This run uses the IHP SG13G2 PDK with a modified .lib file. The gates' delay, capacitance and power values were changed, so the results differ from those of the original IHP SG13G2. The other PDK files (.lef, .gds, wire RC) are unchanged.

File: config.mk
export PLATFORM = ihp-sg13g2
export DESIGN_NAME = qu_scheduler
export DESIGN_NICKNAME = d
export VERILOG_FILES = /design/src/rtl/qu_scheduler_pkg.sv /design/src/rtl/qu_sched_select.sv /design/src/rtl/qu_scheduler.sv
export SDC_FILE = /design/constraint.sdc
export NUM_CORES = 2
export LEC_CHECK = 0
export ABC_AREA = 1
export ABC_CLOCK_PERIOD_IN_PS = 3000
export BUFFER_PORTS_ARGS = -buffer_cell sg13g2_buf_2
export CAP_MARGIN = 20
export CORE_MARGIN = 22
export CORE_UTILIZATION = 35
export CTS_CLUSTER_DIAMETER = 150
export CTS_CLUSTER_SIZE = 7
export DETAILED_ROUTE_END_ITERATION = 10
export GPL_TIMING_DRIVEN = 0
export HOLD_SLACK_MARGIN = 0.15
export LIB_FILES = /design/modified/sg13g2_stdcell_typ_1p20V_25C.lib
export SLEW_MARGIN = 20
export SYNTH_ARGS = -nofsm -noshare
export SYNTH_HDL_FRONTEND = slang
export SYNTH_SLANG_ARGS = --single-unit
File: constraint.sdc
create_clock -name clk -period 3 [get_ports clk]
set_clock_uncertainty 0.05 [all_clocks]
set_input_delay 0.15 -clock clk [delete_from_list [all_inputs] [get_ports clk]]
set_output_delay 0.15 -clock clk [all_outputs]
set_load 0.02 [all_outputs]
File: src/rtl/qu_scheduler_pkg.sv
// ---------------------------------------------------------------------------
// qu_scheduler_pkg : shared depth/width defaults and the scheduler entry record
// Rev 1.0
// ---------------------------------------------------------------------------
`default_nettype none

package qu_scheduler_pkg;

  localparam int QU_SCHED_DEPTH     = 8;
  localparam int QU_PREG_ADDR_WIDTH = 6;
  localparam int QU_PAYLOAD_WIDTH   = 64;

  // Default-width view of one queue slot, for blocks that snoop the scheduler.
  typedef struct packed {
    logic                          valid;
    logic [QU_PAYLOAD_WIDTH-1:0]   payload;
    logic [QU_PREG_ADDR_WIDTH-1:0] rs1_tag;
    logic                          rs1_rdy;
    logic [QU_PREG_ADDR_WIDTH-1:0] rs2_tag;
    logic                          rs2_rdy;
    logic [QU_PREG_ADDR_WIDTH-1:0] rd_tag;
  } sched_entry_t;

endpackage

`default_nettype wire

File: src/rtl/qu_sched_select.sv
// ---------------------------------------------------------------------------
// qu_sched_select : find-first-set over the ready vector, lowest index wins
// Rev 1.0
// ---------------------------------------------------------------------------
`default_nettype none

module qu_sched_select #(
  parameter  int DEPTH = 8,
  localparam int IDX_W = $clog2(DEPTH)
) (
  input  logic [DEPTH-1:0] req,
  output logic             found,
  output logic [IDX_W-1:0] index
);

  always_comb begin
    found = 1'b0;
    index = '0;
    for (int i = DEPTH - 1; i >= 0; i--) begin
      if (req[i]) begin
        found = 1'b1;
        index = IDX_W'(i);
      end
    end
  end

endmodule

`default_nettype wire

File: src/rtl/qu_scheduler.sv
// ---------------------------------------------------------------------------
// qu_scheduler : collapsing in-order-allocate, oldest-ready-first issue queue
// Rev 1.0
// ---------------------------------------------------------------------------
`default_nettype none

module qu_scheduler
  import qu_scheduler_pkg::*;
#(
  parameter  int DEPTH           = QU_SCHED_DEPTH,
  parameter  int PREG_ADDR_WIDTH = QU_PREG_ADDR_WIDTH,
  parameter  int PAYLOAD_WIDTH   = QU_PAYLOAD_WIDTH,
  localparam int CNT_W           = $clog2(DEPTH + 1),
  localparam int IDX_W           = $clog2(DEPTH)
) (
  input  logic                       clk,
  input  logic                       rst,
  input  logic                       flush,
  input  logic                       schedule_en,
  input  logic                       in_valid,
  output logic                       in_ready,
  input  logic [PAYLOAD_WIDTH-1:0]   in_payload,
  input  logic [PREG_ADDR_WIDTH-1:0] in_rs1_tag,
  input  logic                       in_rs1_rdy,
  input  logic [PREG_ADDR_WIDTH-1:0] in_rs2_tag,
  input  logic                       in_rs2_rdy,
  input  logic [PREG_ADDR_WIDTH-1:0] in_rd_tag,
  input  logic                       wakeup_valid,
  input  logic [PREG_ADDR_WIDTH-1:0] wakeup_tag,
  output logic                       issue_valid,
  input  logic                       issue_ready,
  output logic [PAYLOAD_WIDTH-1:0]   issue_payload,
  output logic [PREG_ADDR_WIDTH-1:0] issue_rs1_tag,
  output logic [PREG_ADDR_WIDTH-1:0] issue_rs2_tag,
  output logic [PREG_ADDR_WIDTH-1:0] issue_rd_tag,
  output logic [CNT_W-1:0]           occupancy,
  output logic                       full,
  output logic                       empty
);

  // Same layout as sched_entry_t, sized by this instance's parameters.
  typedef struct packed {
    logic                       valid;
    logic [PAYLOAD_WIDTH-1:0]   payload;
    logic [PREG_ADDR_WIDTH-1:0] rs1_tag;
    logic                       rs1_rdy;
    logic [PREG_ADDR_WIDTH-1:0] rs2_tag;
    logic                       rs2_rdy;
    logic [PREG_ADDR_WIDTH-1:0] rd_tag;
  } entry_t;

  entry_t           entries_q [DEPTH];
  entry_t           entries_d [DEPTH];
  entry_t           entries_wk[DEPTH];
  entry_t           new_entry;
  logic [CNT_W-1:0] count_q;
  logic [CNT_W-1:0] count_d;
  logic [CNT_W-1:0] count_post_issue;
  logic [DEPTH-1:0] ready_vec;
  logic             sel_found;
  logic [IDX_W-1:0] sel_idx;
  logic             enq_fire;
  logic             issue_fire;

  always_comb begin
    ready_vec = '0;
    for (int i = 0; i < DEPTH; i++) begin
      ready_vec[i] = entries_q[i].valid && entries_q[i].rs1_rdy && entries_q[i].rs2_rdy;
    end
  end

  qu_sched_select #(
    .DEPTH (DEPTH)
  ) u_select (
    .req   (ready_vec),
    .found (sel_found),
    .index (sel_idx)
  );

  assign full        = (count_q == CNT_W'(DEPTH));
  assign empty       = (count_q == '0);
  assign in_ready    = !full;
  assign occupancy   = count_q;
  assign enq_fire    = in_valid && in_ready;
  assign issue_valid = schedule_en && sel_found;
  assign issue_fire  = issue_valid && issue_ready;

  assign issue_payload = entries_q[sel_idx].payload;
  assign issue_rs1_tag = entries_q[sel_idx].rs1_tag;
  assign issue_rs2_tag = entries_q[sel_idx].rs2_tag;
  assign issue_rd_tag  = entries_q[sel_idx].rd_tag;

  // An incoming uop sees the same-cycle broadcast so it cannot miss its wakeup.
  always_comb begin
    new_entry         = '0;
    new_entry.valid   = 1'b1;
    new_entry.payload = in_payload;
    new_entry.rs1_tag = in_rs1_tag;
    new_entry.rs1_rdy = in_rs1_rdy || (wakeup_valid && (wakeup_tag == in_rs1_tag));
    new_entry.rs2_tag = in_rs2_tag;
    new_entry.rs2_rdy = in_rs2_rdy || (wakeup_valid && (wakeup_tag == in_rs2_tag));
    new_entry.rd_tag  = in_rd_tag;
  end

  always_comb begin
    count_post_issue = count_q - CNT_W'(issue_fire);
    count_d          = count_post_issue + CNT_W'(enq_fire);

    for (int i = 0; i < DEPTH; i++) begin
      entries_wk[i] = entries_q[i];
      if (entries_q[i].valid && wakeup_valid) begin
        if (entries_q[i].rs1_tag == wakeup_tag) entries_wk[i].rs1_rdy = 1'b1;
        if (entries_q[i].rs2_tag == wakeup_tag) entries_wk[i].rs2_rdy = 1'b1;
      end
    end

    for (int i = 0; i < DEPTH; i++) begin
      entries_d[i] = entries_wk[i];
    end

    // Collapse: everything above the issued slot moves down one; the top slot always empties.
    if (issue_fire) begin
      for (int i = 0; i < DEPTH - 1; i++) begin
        if (IDX_W'(i) >= sel_idx) entries_d[i] = entries_wk[i + 1];
      end
      entries_d[DEPTH-1] = '0;
    end

    if (enq_fire) begin
      for (int i = 0; i < DEPTH; i++) begin
        if (CNT_W'(i) == count_post_issue) entries_d[i] = new_entry;
      end
    end

    if (flush) begin
      count_d = '0;
      for (int i = 0; i < DEPTH; i++) begin
        entries_d[i] = '0;
      end
    end
  end

  always_ff @(posedge clk) begin
    if (rst) begin
      count_q <= '0;
      for (int i = 0; i < DEPTH; i++) begin
        entries_q[i] <= '0;
      end
    end else begin
      count_q   <= count_d;
      entries_q <= entries_d;
    end
  end

endmodule

`default_nettype wire
File: ihp-sg13g2_excerpts/config.mk
# From ihp-sg13g2/config.mk (excerpt)
# The design's config.mk overrides what is set with ?=.
export DONT_USE_CELLS += \
sg13g2_lgcp_1 \
sg13g2_sighold \
sg13g2_slgcp_1 \
sg13g2_dfrbp_2
export MIN_ROUTING_LAYER    ?= Metal2
export MAX_ROUTING_LAYER    ?= Metal5
File: ihp-sg13g2_excerpts/tech.lef
# From ihp-sg13g2/lef/sg13g2_tech.lef (excerpt)
LAYER Metal2
  TYPE ROUTING ;
  DIRECTION VERTICAL ;
  PITCH 0.48 ;
  WIDTH 0.20 ;
END Metal2
LAYER Metal3
  TYPE ROUTING ;
  DIRECTION HORIZONTAL ;
  PITCH 0.42 ;
  WIDTH 0.20 ;
END Metal3
LAYER Metal4
  TYPE ROUTING ;
  DIRECTION VERTICAL ;
  PITCH 0.48 ;
  WIDTH 0.20 ;
END Metal4
LAYER Metal5
  TYPE ROUTING ;
  DIRECTION HORIZONTAL ;
  PITCH 0.42 ;
  WIDTH 0.20 ;
END Metal5
# From ihp-sg13g2/lef/sg13g2_stdcell.lef (excerpt)
SITE CoreSite
  CLASS CORE ;
  SIZE 0.48 BY 3.78 ;
END CoreSite
File: ihp-sg13g2_excerpts/setRC.tcl
# From ihp-sg13g2/setRC.tcl (excerpt)
# kohm/um and pF/um, for estimates until the routed wires are extracted.
set_layer_rc -layer Metal2 -resistance 2.53519E-03 -capacitance 1.69121E-04
set_layer_rc -layer Metal3 -resistance 1.54329E-03 -capacitance 1.82832E-04
set_layer_rc -layer Metal4 -resistance 6.31424E-04 -capacitance 1.66454E-04
set_layer_rc -layer Metal5 -resistance 6.84051E-04 -capacitance 8.57431E-05
set_wire_rc -signal -resistance 2.07259E-03 -capacitance 1.73072E-04
set_wire_rc -clock -resistance 2.48603E-03 -capacitance 1.44812E-04
File: ihp-sg13g2_excerpts/modified/cells.lib
/* Modified .lib (not the original IHP SG13G2 values) */
/* An excerpt, not the whole library; the values are the modified ones that the flow read. It holds,
   for a selection of cell families, the type with the most instances after synthesis. Some cells of
   the worst setup path after synthesis are included. Some of that path's arcs have their delay
   table, with only the index points near the path's slews and loads. Where several tables fit an
   arc's edges, the slowest sets its delay; tables that set no delay on this path are left out. The
   other tables are samples, cut to their first index points. Everything else is left out. */
/* /design/modified/sg13g2_stdcell_typ_1p20V_25C.lib (modified) */
library (sg13g2_stdcell_typ_1p20V_25C) {
  delay_model : table_lookup;
  capacitive_load_unit (1,pf);
  leakage_power_unit : "1pW";
  time_unit : "1ns";
  voltage_unit : "1V";
  nom_voltage : 1.2;
  power_lut_template (POWER_7x7ds1) {
    variable_1 : input_transition_time;
    variable_2 : total_output_net_capacitance;
  }
  lu_table_template (TIMING_DELAY_7x7ds1) {
    variable_1 : input_net_transition;
    variable_2 : total_output_net_capacitance;
  }
  power_lut_template (passive_POWER_7x1ds1) {
    variable_1 : input_transition_time;
  }
  cell (sg13g2_a21oi_1) {
    area : 9.072;
    cell_leakage_power : 130.504;
    pin (Y) {
      direction : "output";
      function : "!((A1*A2)+B1)";
      timing () {
        related_pin : "A1";
        timing_sense : negative_unate;
        timing_type : combinational;
        cell_rise (TIMING_DELAY_7x7ds1) {
          index_1 ("0.0186, 0.0966");
          index_2 ("0.001, 0.0234");
          values ( \
            "0.0619215, 0.235888", \
            "0.0958951, 0.278734" \
          );
        }
      }
      internal_power () {
        related_pin : "B1";
        rise_power (POWER_7x7ds1) {
          index_1 ("0.0186, 0.0966, 0.174");
          index_2 ("0.001, 0.0234, 0.039");
          values ( \
            "0.00171973, 0.00206285, 0.0020312", \
            "0.00167415, 0.00187201, 0.00190884", \
            "0.00179224, 0.00181331, 0.00185893" \
          );
        }
      }
    }
    pin (A1) {
      direction : "input";
      capacitance : 0.00322489;
      rise_capacitance : 0.00319493;
      fall_capacitance : 0.00325485;
    }
    pin (A2) {
      direction : "input";
      capacitance : 0.00326295;
      rise_capacitance : 0.00331253;
      fall_capacitance : 0.00321338;
    }
    pin (B1) {
      direction : "input";
      capacitance : 0.00307977;
      rise_capacitance : 0.00315522;
      fall_capacitance : 0.00300434;
    }
  }
  cell (sg13g2_and2_1) {
    area : 9.072;
    cell_leakage_power : 203.663;
    pin (X) {
      direction : "output";
      function : "(A*B)";
      timing () {
        related_pin : "A";
        timing_sense : positive_unate;
        timing_type : combinational;
        cell_rise (TIMING_DELAY_7x7ds1) {
          index_1 ("0.0186, 0.0966, 0.174");
          index_2 ("0.001, 0.0234");
          values ( \
            "0.0934795, 0.190466", \
            "0.138867, 0.237225", \
            "0.168652, 0.268175" \
          );
        }
      }
    }
    pin (A) {
      direction : "input";
      capacitance : 0.00274596;
      rise_capacitance : 0.00274792;
      fall_capacitance : 0.002744;
    }
    pin (B) {
      direction : "input";
      capacitance : 0.00273901;
      rise_capacitance : 0.00279666;
      fall_capacitance : 0.00268136;
    }
  }
  cell (sg13g2_buf_1) {
    area : 7.2576;
    cell_leakage_power : 199.674;
    pin (X) {
      direction : "output";
      function : "A";
    }
    pin (A) {
      direction : "input";
      capacitance : 0.00181071;
      rise_capacitance : 0.00183418;
      fall_capacitance : 0.00178724;
    }
  }
  cell (sg13g2_buf_4) {
    area : 14.5152;
    pin (X) {
      direction : "output";
      function : "A";
      timing () {
        related_pin : "A";
        timing_sense : positive_unate;
        timing_type : combinational;
        cell_fall (TIMING_DELAY_7x7ds1) {
          index_1 ("0.0186, 0.0966, 0.174, 0.3294");
          index_2 ("0.001, 0.0936");
          values ( \
            "0.075558, 0.153242", \
            "0.120813, 0.199717", \
            "0.150675, 0.232103", \
            "0.193169, 0.280459" \
          );
        }
      }
    }
    pin (A) {
      direction : "input";
      capacitance : 0.00296172;
      rise_capacitance : 0.00308736;
      fall_capacitance : 0.00283609;
    }
  }
  cell (sg13g2_dfrbpq_1) {
    area : 48.9888;
    cell_leakage_power : 1189.5;
    pin (Q) {
      direction : "output";
      function : "IQ";
      timing () {
        related_pin : "CLK";
        timing_sense : non_unate;
        timing_type : rising_edge;
        cell_fall (TIMING_DELAY_7x7ds1) {
          index_1 ("0.0186, 0.0966");
          index_2 ("0.001, 0.0234");
          values ( \
            "0.302399, 0.409871", \
            "0.376112, 0.483832" \
          );
        }
      }
    }
    pin (CLK) {
      direction : "input";
      capacitance : 0.00216035;
      rise_capacitance : 0.00231609;
      fall_capacitance : 0.00197865;
      internal_power () {
        rise_power (passive_POWER_7x1ds1) {
          index_1 ("0.0186, 0.0966");
          values ( \
            "0.00596527, 0.00575667" \
          );
        }
      }
    }
    pin (D) {
      direction : "input";
      capacitance : 0.0011073;
      rise_capacitance : 0.00109943;
      fall_capacitance : 0.00111518;
    }
    pin (RESET_B) {
      direction : "input";
      capacitance : 0.00396759;
      rise_capacitance : 0.00397534;
      fall_capacitance : 0.00396114;
    }
    ff (IQ,IQN) {
      clear : "RESET_B'";
      clocked_on : "CLK";
      next_state : "D";
    }
  }
  cell (sg13g2_inv_1) {
    area : 5.4432;
    cell_leakage_power : 152.468;
    pin (Y) {
      direction : "output";
      function : "!(A)";
      timing () {
        related_pin : "A";
        timing_sense : negative_unate;
        timing_type : combinational;
        cell_fall (TIMING_DELAY_7x7ds1) {
          index_1 ("0.0186, 0.0966, 0.174, 0.3294");
          index_2 ("0.001, 0.0234");
          values ( \
            "0.0359897, 0.130588", \
            "0.0718284, 0.213309", \
            "0.0912363, 0.27493", \
            "0.115782, 0.36714" \
          );
        }
      }
    }
    pin (A) {
      direction : "input";
      capacitance : 0.00321154;
      rise_capacitance : 0.0032695;
      fall_capacitance : 0.0031536;
    }
  }
  cell (sg13g2_nand2_1) {
    area : 7.2576;
    cell_leakage_power : 165.741;
    pin (Y) {
      direction : "output";
      function : "!(A*B)";
      timing () {
        related_pin : "A";
        timing_sense : negative_unate;
        timing_type : combinational;
        cell_rise (TIMING_DELAY_7x7ds1) {
          index_1 ("0.0186, 0.0966, 0.174, 0.3294");
          index_2 ("0.001, 0.0234");
          values ( \
            "0.0420283, 0.160692", \
            "0.0808554, 0.239599", \
            "0.100232, 0.30212", \
            "0.12457, 0.399017" \
          );
        }
      }
    }
    pin (A) {
      direction : "input";
      capacitance : 0.00256848;
      rise_capacitance : 0.0026056;
      fall_capacitance : 0.00253136;
    }
    pin (B) {
      direction : "input";
      capacitance : 0.00265053;
      rise_capacitance : 0.00275547;
      fall_capacitance : 0.00254558;
    }
  }
  cell (sg13g2_nor2_1) {
    area : 7.2576;
    cell_leakage_power : 128.531;
    pin (Y) {
      direction : "output";
      function : "!(A+B)";
    }
    pin (A) {
      direction : "input";
      capacitance : 0.00288865;
      rise_capacitance : 0.00286157;
      fall_capacitance : 0.00291572;
    }
    pin (B) {
      direction : "input";
      capacitance : 0.00277311;
      rise_capacitance : 0.00284313;
      fall_capacitance : 0.00270307;
    }
  }
  cell (sg13g2_nor2_2) {
    area : 10.8864;
    pin (Y) {
      direction : "output";
      function : "!(A+B)";
      timing () {
        related_pin : "A";
        timing_sense : negative_unate;
        timing_type : combinational;
        cell_rise (TIMING_DELAY_7x7ds1) {
          index_1 ("0.0186, 0.0966");
          index_2 ("0.001, 0.0234, 0.039");
          values ( \
            "0.0760316, 0.204972, 0.292511", \
            "0.121065, 0.264213, 0.353288" \
          );
        }
      }
    }
    pin (A) {
      direction : "input";
      capacitance : 0.00551315;
      rise_capacitance : 0.00546972;
      fall_capacitance : 0.00555659;
    }
    pin (B) {
      direction : "input";
      capacitance : 0.0053241;
      rise_capacitance : 0.00546356;
      fall_capacitance : 0.00518463;
    }
  }
  cell (sg13g2_o21ai_1) {
    area : 9.072;
    cell_leakage_power : 206.423;
    pin (Y) {
      direction : "output";
      function : "!((A1+A2)*B1)";
      timing () {
        related_pin : "B1";
        timing_sense : negative_unate;
        timing_type : combinational;
        when : "(!A1 * A2)";
        cell_fall (TIMING_DELAY_7x7ds1) {
          index_1 ("0.0186, 0.0966");
          index_2 ("0.001, 0.0234");
          values ( \
            "0.0326698, 0.1342", \
            "0.054911, 0.176448" \
          );
        }
      }
      internal_power () {
        related_pin : "B1";
        rise_power (POWER_7x7ds1) {
          index_1 ("0.0186, 0.0966, 0.174");
          index_2 ("0.001, 0.0234, 0.039");
          values ( \
            "0.00144996, 0.00188966, 0.00188313", \
            "0.00131865, 0.00168758, 0.00172094", \
            "0.0014456, 0.00156373, 0.00168047" \
          );
        }
      }
    }
    pin (A1) {
      direction : "input";
      capacitance : 0.00364127;
      rise_capacitance : 0.00374131;
      fall_capacitance : 0.00354123;
    }
    pin (A2) {
      direction : "input";
      capacitance : 0.00360785;
      rise_capacitance : 0.00380974;
      fall_capacitance : 0.00340595;
    }
    pin (B1) {
      direction : "input";
      capacitance : 0.0034664;
      rise_capacitance : 0.00356359;
      fall_capacitance : 0.00336921;
    }
  }
  cell (sg13g2_or2_1) {
    area : 9.072;
    cell_leakage_power : 224.045;
    pin (X) {
      direction : "output";
      function : "(A+B)";
      timing () {
        related_pin : "A";
        timing_sense : positive_unate;
        timing_type : combinational;
        cell_rise (TIMING_DELAY_7x7ds1) {
          index_1 ("0.0186, 0.0966");
          index_2 ("0.001, 0.0234");
          values ( \
            "0.077786, 0.168831", \
            "0.129072, 0.220839" \
          );
        }
      }
    }
    pin (A) {
      direction : "input";
      capacitance : 0.00229594;
      rise_capacitance : 0.00228715;
      fall_capacitance : 0.00230472;
    }
    pin (B) {
      direction : "input";
      capacitance : 0.00213632;
      rise_capacitance : 0.00218453;
      fall_capacitance : 0.0020881;
    }
  }
  cell (sg13g2_tiehi) {
    area : 7.2576;
    cell_leakage_power : 83.6152;
    pin (L_HI) {
      direction : "output";
      function : "1";
    }
  }
  cell (sg13g2_xnor2_1) {
    area : 14.5152;
    cell_leakage_power : 296.046;
    pin (Y) {
      direction : "output";
      function : "!(A^B)";
      timing () {
        related_pin : "A";
        timing_sense : non_unate;
        timing_type : combinational;
        cell_rise (TIMING_DELAY_7x7ds1) {
          index_1 ("0.0186, 0.0966");
          index_2 ("0.001, 0.0234, 0.039");
          values ( \
            "0.0603797, 0.206921, 0.306745", \
            "0.090951, 0.242627, 0.342856" \
          );
        }
      }
    }
    pin (A) {
      direction : "input";
      capacitance : 0.00624019;
      rise_capacitance : 0.00627703;
      fall_capacitance : 0.00620335;
    }
    pin (B) {
      direction : "input";
      capacitance : 0.00564802;
      rise_capacitance : 0.00567167;
      fall_capacitance : 0.00562438;
    }
  }
}
(results with the modified .lib)
* Word level (Yosys, flattened, before mapping)
Index checks and enable logic that the tools add are counted.
Widths: inputs -> output; s select.
** Word-level totals
- Bits in registers :: 684
- Bits in latches :: 0
- Bits in writable memories :: 0
- ROM bits :: 0
- Output and inout bits :: 90
- Memories kept :: 0
** Cells by class
- Add/sub/neg operators :: 2
- Multipliers :: 0
- Divide/modulo/power cells :: 0
- $lt $le $gt $ge :: 8
- Eq/ne operators :: 26
- Shift-type cells :: 0
- Muxes and demuxes :: 68
- Bitwise operators :: 1
- Reduce and logical (&&, ||, !) cells :: 35
** Operators with widths (count)
- $mux 680 :: 2
- $mux 85 :: 15
- $bmux 85 s3 :: 1
- $mux 84 :: 2
- $eq 6x6->1 :: 18
- $mux 1 :: 40
- $logic_and 1x1->1 :: 29
- $mux 3 :: 8
- $eq 3x4->1 const A :: 4
- $ge 3x3->1 const A :: 3
- $eq 2x4->1 const A :: 2
- $logic_not 4->1 :: 2
- $ge 1x3->1 const A :: 2
- $ge 2x3->1 const A :: 2
- $add 4x1->4 :: 1
- $eq 1x4->1 const A :: 1
- $eq 4x4->1 const B :: 1
- $ge 4x4->1 const B :: 1
- $not 3->4 :: 1
- $sub 4x1->4 :: 1
- $logic_or 1x1->1 :: 2
- $reduce_or 2->1 :: 1
- $logic_not 1->1 :: 1

* Longest topological paths before layout
- Word-level depth :: 16
- Mapped depth :: 20
- Mapped depth without buffers :: 15

* Cells and area by module
A second synthesis with hierarchy kept.
** Unflattened totals
- Cells, all modules :: 5876
- Area, all modules :: 78735.2 µm²
** Modules (own cells, without submodules)
- qu_scheduler :: times used 1, cells each 5858, area each 78582.8 µm², seq. area each 33508.3 µm²
- qu_sched_select :: times used 1, cells each 18, area each 152.4 µm², seq. area each 0.0 µm²

* Least setup slack after synthesis
No wires, ideal clock.
- Path kind :: register to register
- From :: reg count_q[0] (netlist: occupancy[0])
- To :: reg entries_q[289] in the netlist's numbering
- Library setup time :: 0.251 ns
- Arrival time :: 2.878 ns
- Data required time :: 2.699 ns
- Path slack :: -0.180 ns
- Cell stages (with the launch flop) :: 20
- Buffers on the path :: 4
- Path through :: dfrbpq_1 > buf_4 > nor2_2 > inv_1 > nor2_2 > inv_1 > nor2_1 > inv_2 > nand2_1 > inv_2 > nand2_1 > nor2_2 > inv_2 > nor2_1 > buf_4 > inv_4 > buf_8 > buf_8 > o21ai_1 > a21oi_1
** Between the ends
- Word-level cells in the longest chain between the ends :: 4
- Elaborated cells between the ends (all ways) :: 7
- Classes of those cells :: add/sub: 1; eq/ne: 2; mux: 2; reduce/logical: 2
** Ends and longest elaborated chain
- from (decl) :: line qu_scheduler.sv:56 : logic [CNT_W-1:0] count_q;
- from (signal assigned) :: line qu_scheduler.sv:150 : count_q <= count_d;
- $eq 4x4->1 :: line qu_scheduler.sv:80 : assign full = (count_q == CNT_W'(DEPTH));
- net full :: line qu_scheduler.sv:37 : output logic full,
- $logic_not 1->1 :: line qu_scheduler.sv:82 : assign in_ready = !full;
- net in_ready :: line qu_scheduler.sv:21 : output logic in_ready,
- $logic_and 1x1->1 :: line qu_scheduler.sv:84 : assign enq_fire = in_valid && in_ready;
- $mux 680 :: line qu_scheduler.sv:129 : if (enq_fire) begin
- to (signal assigned) :: line qu_scheduler.sv:151 : entries_q <= entries_d;
- to (decl) :: line qu_scheduler.sv:52 : entry_t entries_q [DEPTH];
The timed path passes the listed nets, and every way through them passes these cells.
A chain may end at the register's enable or synchronous reset.

* Final worst setup path
- From :: reg entries_q[176] in the netlist's numbering
- To :: reg entries_q[619] in the netlist's numbering
** Between the ends
- Word-level cells in the longest chain between the ends :: 13
- Elaborated cells between the ends (all ways) :: 22
- Classes of those cells :: add/sub: 1; order compare: 1; mux: 16; reduce/logical: 4
** Ends and longest elaborated chain
- $logic_and 1x1->1 * :: line qu_scheduler.sv:68 : ready_vec[i] = entries_q[i].valid && entries_q[i].rs1_rdy && entries_q[i].rs2_rdy;
- $mux 1 (6 in series) :: line qu_sched_select.sv:20 : if (req[i]) begin
- $logic_and 1x1->1 :: line qu_scheduler.sv:85 : assign issue_valid = schedule_en && sel_found;
- $logic_and 1x1->1 :: line qu_scheduler.sv:86 : assign issue_fire = issue_valid && issue_ready;
- $sub 4x1->4 :: line qu_scheduler.sv:106 : count_post_issue = count_q - CNT_W'(issue_fire);
- $logic_not 4->1 :: line qu_scheduler.sv:131 : if (CNT_W'(i) == count_post_issue) entries_d[i] = new_entry;
- $mux 85 :: line qu_scheduler.sv:131
- $mux 680 * :: line qu_scheduler.sv:129
Mark *: on every way between the ends. The rest lies on a longest branch, timed or not.

* Cells and area after synthesis, for the excerpt's cell types
** Cells by type
- o21ai_1 :: count 1799, total area 16320.5 µm²
- a21oi_1 :: count 863, total area 7829.1 µm²
- nand2_1 :: count 718, total area 5211.0 µm²
- inv_1 :: count 712, total area 3875.6 µm²
- dfrbpq_1 :: count 684, total area 33508.3 µm²
- buf_1 :: count 466, total area 3382.0 µm²
- nor2_1 :: count 295, total area 2141.0 µm²
- buf_4 :: count 88, total area 1277.3 µm²
- or2_1 :: count 83, total area 753.0 µm²
- xnor2_1 :: count 28, total area 406.4 µm²
- nor2_2 :: count 10, total area 108.9 µm²
- and2_1 :: count 3, total area 27.2 µm²
- tiehi :: count 1, total area 7.3 µm²
- other types (19) :: count 447, total area 5465.8 µm²
- total :: count 6197, total area 80313.4 µm²

* Cell delays on the worst setup path before layout
No wires, ideal clock.
** Start of the path
- Path kind :: register to register
- Clock arrival at the launching flip-flop :: 0.0000 ns
** Arc by arc
- dfrbpq_1 :: arc CLK -> Q, edge in and out rise -> fall, slew at the input 0.0000 ns, fanout 2, load capacitance 0.0228 pF, cell delay 0.3895 ns
- buf_4 :: arc A -> X, edge in and out fall -> fall, slew at the input 0.1511 ns, fanout 3, load capacitance 0.0149 pF, cell delay 0.1540 ns
- nor2_2 :: arc A -> Y, edge in and out fall -> rise, slew at the input 0.0383 ns, fanout 1, load capacitance 0.0033 pF, cell delay 0.1008 ns
- inv_1 :: arc A -> Y, edge in and out rise -> fall, slew at the input 0.0690 ns, fanout 2, load capacitance 0.0087 pF, cell delay 0.1022 ns
- nor2_2 :: arc B -> Y, edge in and out fall -> rise, slew at the input 0.0760 ns, fanout 2, load capacitance 0.0060 pF, cell delay 0.1230 ns
- inv_1 :: arc A -> Y, edge in and out rise -> fall, slew at the input 0.1182 ns, fanout 2, load capacitance 0.0054 pF, cell delay 0.1074 ns
- nor2_1 :: arc B -> Y, edge in and out fall -> rise, slew at the input 0.0745 ns, fanout 2, load capacitance 0.0265 pF, cell delay 0.4071 ns
- inv_2 :: arc A -> Y, edge in and out rise -> fall, slew at the input 0.4501 ns, fanout 2, load capacitance 0.0225 pF, cell delay 0.2537 ns
- nand2_1 :: arc A -> Y, edge in and out fall -> rise, slew at the input 0.1968 ns, fanout 2, load capacitance 0.0119 pF, cell delay 0.2076 ns
- inv_2 :: arc A -> Y, edge in and out rise -> fall, slew at the input 0.1668 ns, fanout 3, load capacitance 0.0109 pF, cell delay 0.1179 ns
- nand2_1 :: arc A -> Y, edge in and out fall -> rise, slew at the input 0.0848 ns, fanout 1, load capacitance 0.0055 pF, cell delay 0.1054 ns
- nor2_2 :: arc A -> Y, edge in and out rise -> fall, slew at the input 0.0840 ns, fanout 2, load capacitance 0.0088 pF, cell delay 0.1136 ns
- inv_2 :: arc A -> Y, edge in and out fall -> rise, slew at the input 0.1057 ns, fanout 2, load capacitance 0.0066 pF, cell delay 0.0838 ns
- nor2_1 :: arc A -> Y, edge in and out rise -> fall, slew at the input 0.0666 ns, fanout 1, load capacitance 0.0028 pF, cell delay 0.0899 ns
- buf_4 :: arc A -> X, edge in and out fall -> fall, slew at the input 0.0566 ns, fanout 5, load capacitance 0.0276 pF, cell delay 0.1201 ns
- inv_4 :: arc A -> Y, edge in and out fall -> rise, slew at the input 0.0446 ns, fanout 4, load capacitance 0.0162 pF, cell delay 0.0618 ns
- buf_8 :: arc A -> X, edge in and out rise -> rise, slew at the input 0.0518 ns, fanout 10, load capacitance 0.0507 pF, cell delay 0.1108 ns
- buf_8 :: arc A -> X, edge in and out rise -> rise, slew at the input 0.0480 ns, fanout 10, load capacitance 0.0356 pF, cell delay 0.1014 ns
- o21ai_1 :: arc B1 -> Y, edge in and out rise -> fall, slew at the input 0.0391 ns, fanout 1, load capacitance 0.0032 pF, cell delay 0.0493 ns
- a21oi_1 :: arc A1 -> Y, edge in and out fall -> rise, slew at the input 0.0559 ns, fanout 1, load capacitance 0.0011 pF, cell delay 0.0790 ns
** End of the path
- Arrival time :: 2.8784 ns
- Data required time :: 2.6987 ns
- Path slack :: -0.1796 ns

(results with the modified .lib)
==> flow_results.org <==
** Outcome
- Outcome :: finished with violations
- The final reports fail on max-fanout violations, negative setup slack.

** Route
- In the routed design, unresolved DRC markers number 0.
- Detailed-routing iteration count for the pre-antenna-repair pass :: 5
- The count of nets left with antenna violations once routing finished came out at 0.
- The routed layout has 55000 vias.
- After the first detailed-routing iteration, the DRC count stood at 6633.
- After detailed routing, the total wire length is 334000 µm.
- Detail-routed net length per standard cell :: 41.8 µm
- Number of vias per cell after detailed routing :: 6.89

** Pwr
- VDD IR max :: 5060 µV
- For this design the ratio of total power to cell area is 136 nW/µm².
- Overall power of the completed layout :: 15700 µW
- Leakage Power :: 12.4 µW

** Placed design
- Once detailed placement completed, the half-perimeter wirelength came to 246000 µm.
- After detailed placement, the total cell area comes to 89700 µm².
- Number of buffer cells added on primary ports :: 97
- Final estimated routing congestion in global placement :: 0.578
- The number of placed instances, taps included, is 7469.

** Layout
- In the final layout, the multi-input gates occupy 37300 µm².
- The repair_antennas step left the layout with diodes totalling 0.
- Measured on the finished design, the core utilization comes to 50.8%.
- The finished layout holds 7982 standard cells, fillers aside.
- Sequential cell area :: 33500 µm²
- Nets :: 8062
- The top cell types in the final layout, fill and taps aside, are 1799 x sg13g2_o21ai_1, 700 x sg13g2_inv_1, 688 x sg13g2_a21oi_1, 684 x sg13g2_tiehi, 672 x sg13g2_dfrbpq_1.
- Of the cells placed in the final design, the portion with a size suffix greater than 1 is 18.8%.
- With fillers left out, the area of the finished cells amounts to 116000 µm².
- Fill count :: 12400
- Commonest non-fill, non-tap cell in the layout :: sg13g2_o21ai_1
- From synthesis to final layout, the design area changed by 44.2%.

** Worst hold path
- In this run the worst hold path is classified as primary input to flop.
- Hold endpoint :: entries_q[614]
- Hold Startpoint :: in_rs1_tag[5]
- The worst hold path passes through 3 cells.

** Synth
- sg13g2_dfrbpq_1 takes more of the synthesized area than any other cell.
- The mapped netlist covers 80300 µm².
- In the synthesized netlist, the number of instances is 6197.
- Count of yosys warnings during synthesis :: 1
- Sequential area share after synthesis :: 41.7%
- Flip-flop and latch count after synthesis :: 684
- Each instance of the synthesized netlist takes up on average 13.0 µm².
- Fraction of post-synthesis cell area in the top cell type by area :: 41.7%
- By area the synthesized netlist is led by sg13g2_dfrbpq_1 42%, sg13g2_o21ai_1 20%, sg13g2_a21oi_1 9.7%, sg13g2_nand2_1 6.5%, sg13g2_inv_1 4.8%.
- Cell variety after synth :: 32

** Critical path
- The worst register-to-register path begins at entries_q[176].
- Measured in cells, the most critical reg-to-reg path has a length of 22.
- The worst register-to-register path ends at entries_q[619].
- Data arrival, critical path :: 4.19 ns
- Largest driver fanout on the critical path :: 8
- Flop-to-flop setup slack :: -1.07 ns
- Critical path endpoint category :: flop
- Startpoint Class :: flop
- STA puts the critical path data required time at 3.12 ns.
- Start-to-end type of the worst setup path :: flop to flop

** STA
- Peak Freq :: 246 MHz
- Setup repair after global routing missed its margin :: true
- Pins over their fanout limit :: 1
- Setup violations, final :: 765
- Fin crit period :: 4.07 ns
- Slew of the pin with the lowest slew margin :: 0.968 ns
- Number of pins with negative max-slew slack in the final report :: 0
- Number of hold violations in the final report :: 0
- In the finished design, the share of the clock period the worst path needs comes to 136%.
- Measured against its own limit, the worst slew margin works out to 61.4%.
- Crit path setup slack, layout :: -1.07 ns

** Global route
- After global routing the overflow that remains totals 0.
- Initial antenna violation count :: 7
- Largest net degree at the start of global routing :: 17
- Wire length of the first global-routing pass :: 432000 µm
- All-layer global routing usage :: 14.4%
- The number of global-route vias before repair is 48900.

** Clock tree
- Skew-Pair Late Insertion Delay :: 0.43 ns
- Clock root cell :: sg13g2_buf_16
- TritonCTS built the clock tree.
- Clock tree synthesis found a total of 684 sinks.
- Number of H-tree levels :: 4
- After clock tree synthesis, the clock-pin slew on the worst setup and hold paths is 0.03 ns.
- TritonCTS created 115 clock buffers.
- Number of buffers on the longest clock path :: 3

** Floorplan
- Area of the placeable core :: 228000 µm²
- Die Ht :: 523 µm
- Total die area :: 274000 µm²
- Initial cell density of the core :: 35.2%
- The floorplan has 126 rows.
- Die Span X :: 523 µm
- 187 I/O pins were placed.
- Count of inserted tapcells :: 0

** Job
- Across the run, the number of max-cap violations was 0.
## Yosys cell counts, drive strengths merged
cell	n
a221oi	10
xor2	14
o21ai	1799
nor2	305
nor4	6
a21o	79
nand2	725
inv	719
a21oi	864
and2	3
or2	83
nand2b	6
nor3	4
dfrbpq	684
a22oi	27
tiehi	1
nor2b	4
and3	2
and4	1
buf	719
xnor2	28
nand4	13
nand3b	1
nand3	100
## layout make-up
class                   instances  area share (%)
plain buffers                 690            9.89
tie cells                     684            4.29
inverters                     719            3.47
clock buffers                 133            5.08
clock inverters                 1         0.00470
flip-flops and latches        684            29.0
multi-input cells            4074            32.2
repair buffers                997            16.1
## metrics by stage
stage / setup TNS, ns / setup slack, ns / hold WS (ns)
after floorplan: 0 / 0.0379 / 0.395
after global placement: -535.05 / -1.24 / 0.503
after detailed placement: -1102.70 / -2.09 / 0.508
after CTS: -291.95 / -0.637 / 0.170
after global routing: -641.04 / -1.16 / 0.232
final: -595.00 / -1.07 / 0.352
## worst max path at each step
stage | start | to | slack [ns] | cells past startpoint
finish | entries_q[176] | entries_q[619] | -1.07 | 22
global route | entries_q[176] | issue_payload[1] | -1.16 | 19
CTS | entries_q[254] | issue_payload[9] | -0.64 | 18
detailed placement | entries_q[254] | entries_q[160] | -2.09 | 17
global placement | entries_q[254] | issue_payload[8] | -1.24 | 17
floorplan | occupancy[0] | entries_q[289] | 0.04 | 19
## logic make-up after synthesis
kind of cell	share of synthesized area, %
xor gates and xnor gates	0.759
other	0.00904
buffers and inverters	13.7
AOI/OAI and AO/OA	31.9
and+or+nand+nor	12.0
DFF	41.7
## routing by layer
layer	GRT usage [%]	wire length, µm	up-vias
Metal1	-	-	23900
Metal3	22.8	141000	5185
Metal2	31.5	134000	25400
Metal4	3.53	52600	513
Metal5	0.928	6680	-
## sequential cells by signal, indices dropped and copies added, names as in the netlist
signal / flops
entries_q: 680
occupancy: 4
## timing repair
action,in CTS,in global routing
setup buffers,213,155
pin swaps,181,217
setup endpoints to repair,765,765
gates resized for setup,1312,958
hold endpoints to repair,417,0
cloned,0,0
hold buffers,81,0
## where the power goes
part	total (µW)	internal, µW	switching [µW]
Combinational	1230	364	868
Clock	7730	4860	2870
Sequential	6730	6710	22.9
## critical path: stages, from the launching register on
cell	delay (ns)
sg13g2_dfrbpq_2	0.40
sg13g2_nand3_1	0.23
sg13g2_buf_2	0.17
sg13g2_buf_1	0.12
sg13g2_nand2_2	0.14
sg13g2_nor2_2	0.15
sg13g2_a21oi_2	0.22
sg13g2_nand2_2	0.18
sg13g2_buf_8	0.16
sg13g2_xnor2_1	0.14
sg13g2_buf_8	0.13
sg13g2_nor2_2	0.17
sg13g2_buf_1	0.17
sg13g2_nand3_1	0.26
sg13g2_buf_4	0.20
sg13g2_buf_16	0.13
sg13g2_buf_1	0.11
sg13g2_buf_8	0.10
sg13g2_buf_8	0.09
sg13g2_buf_16	0.09
sg13g2_o21ai_1	0.07
sg13g2_inv_1	0.18
sg13g2_a21oi_2	0.11
Power figures use the tool's default switching activity.
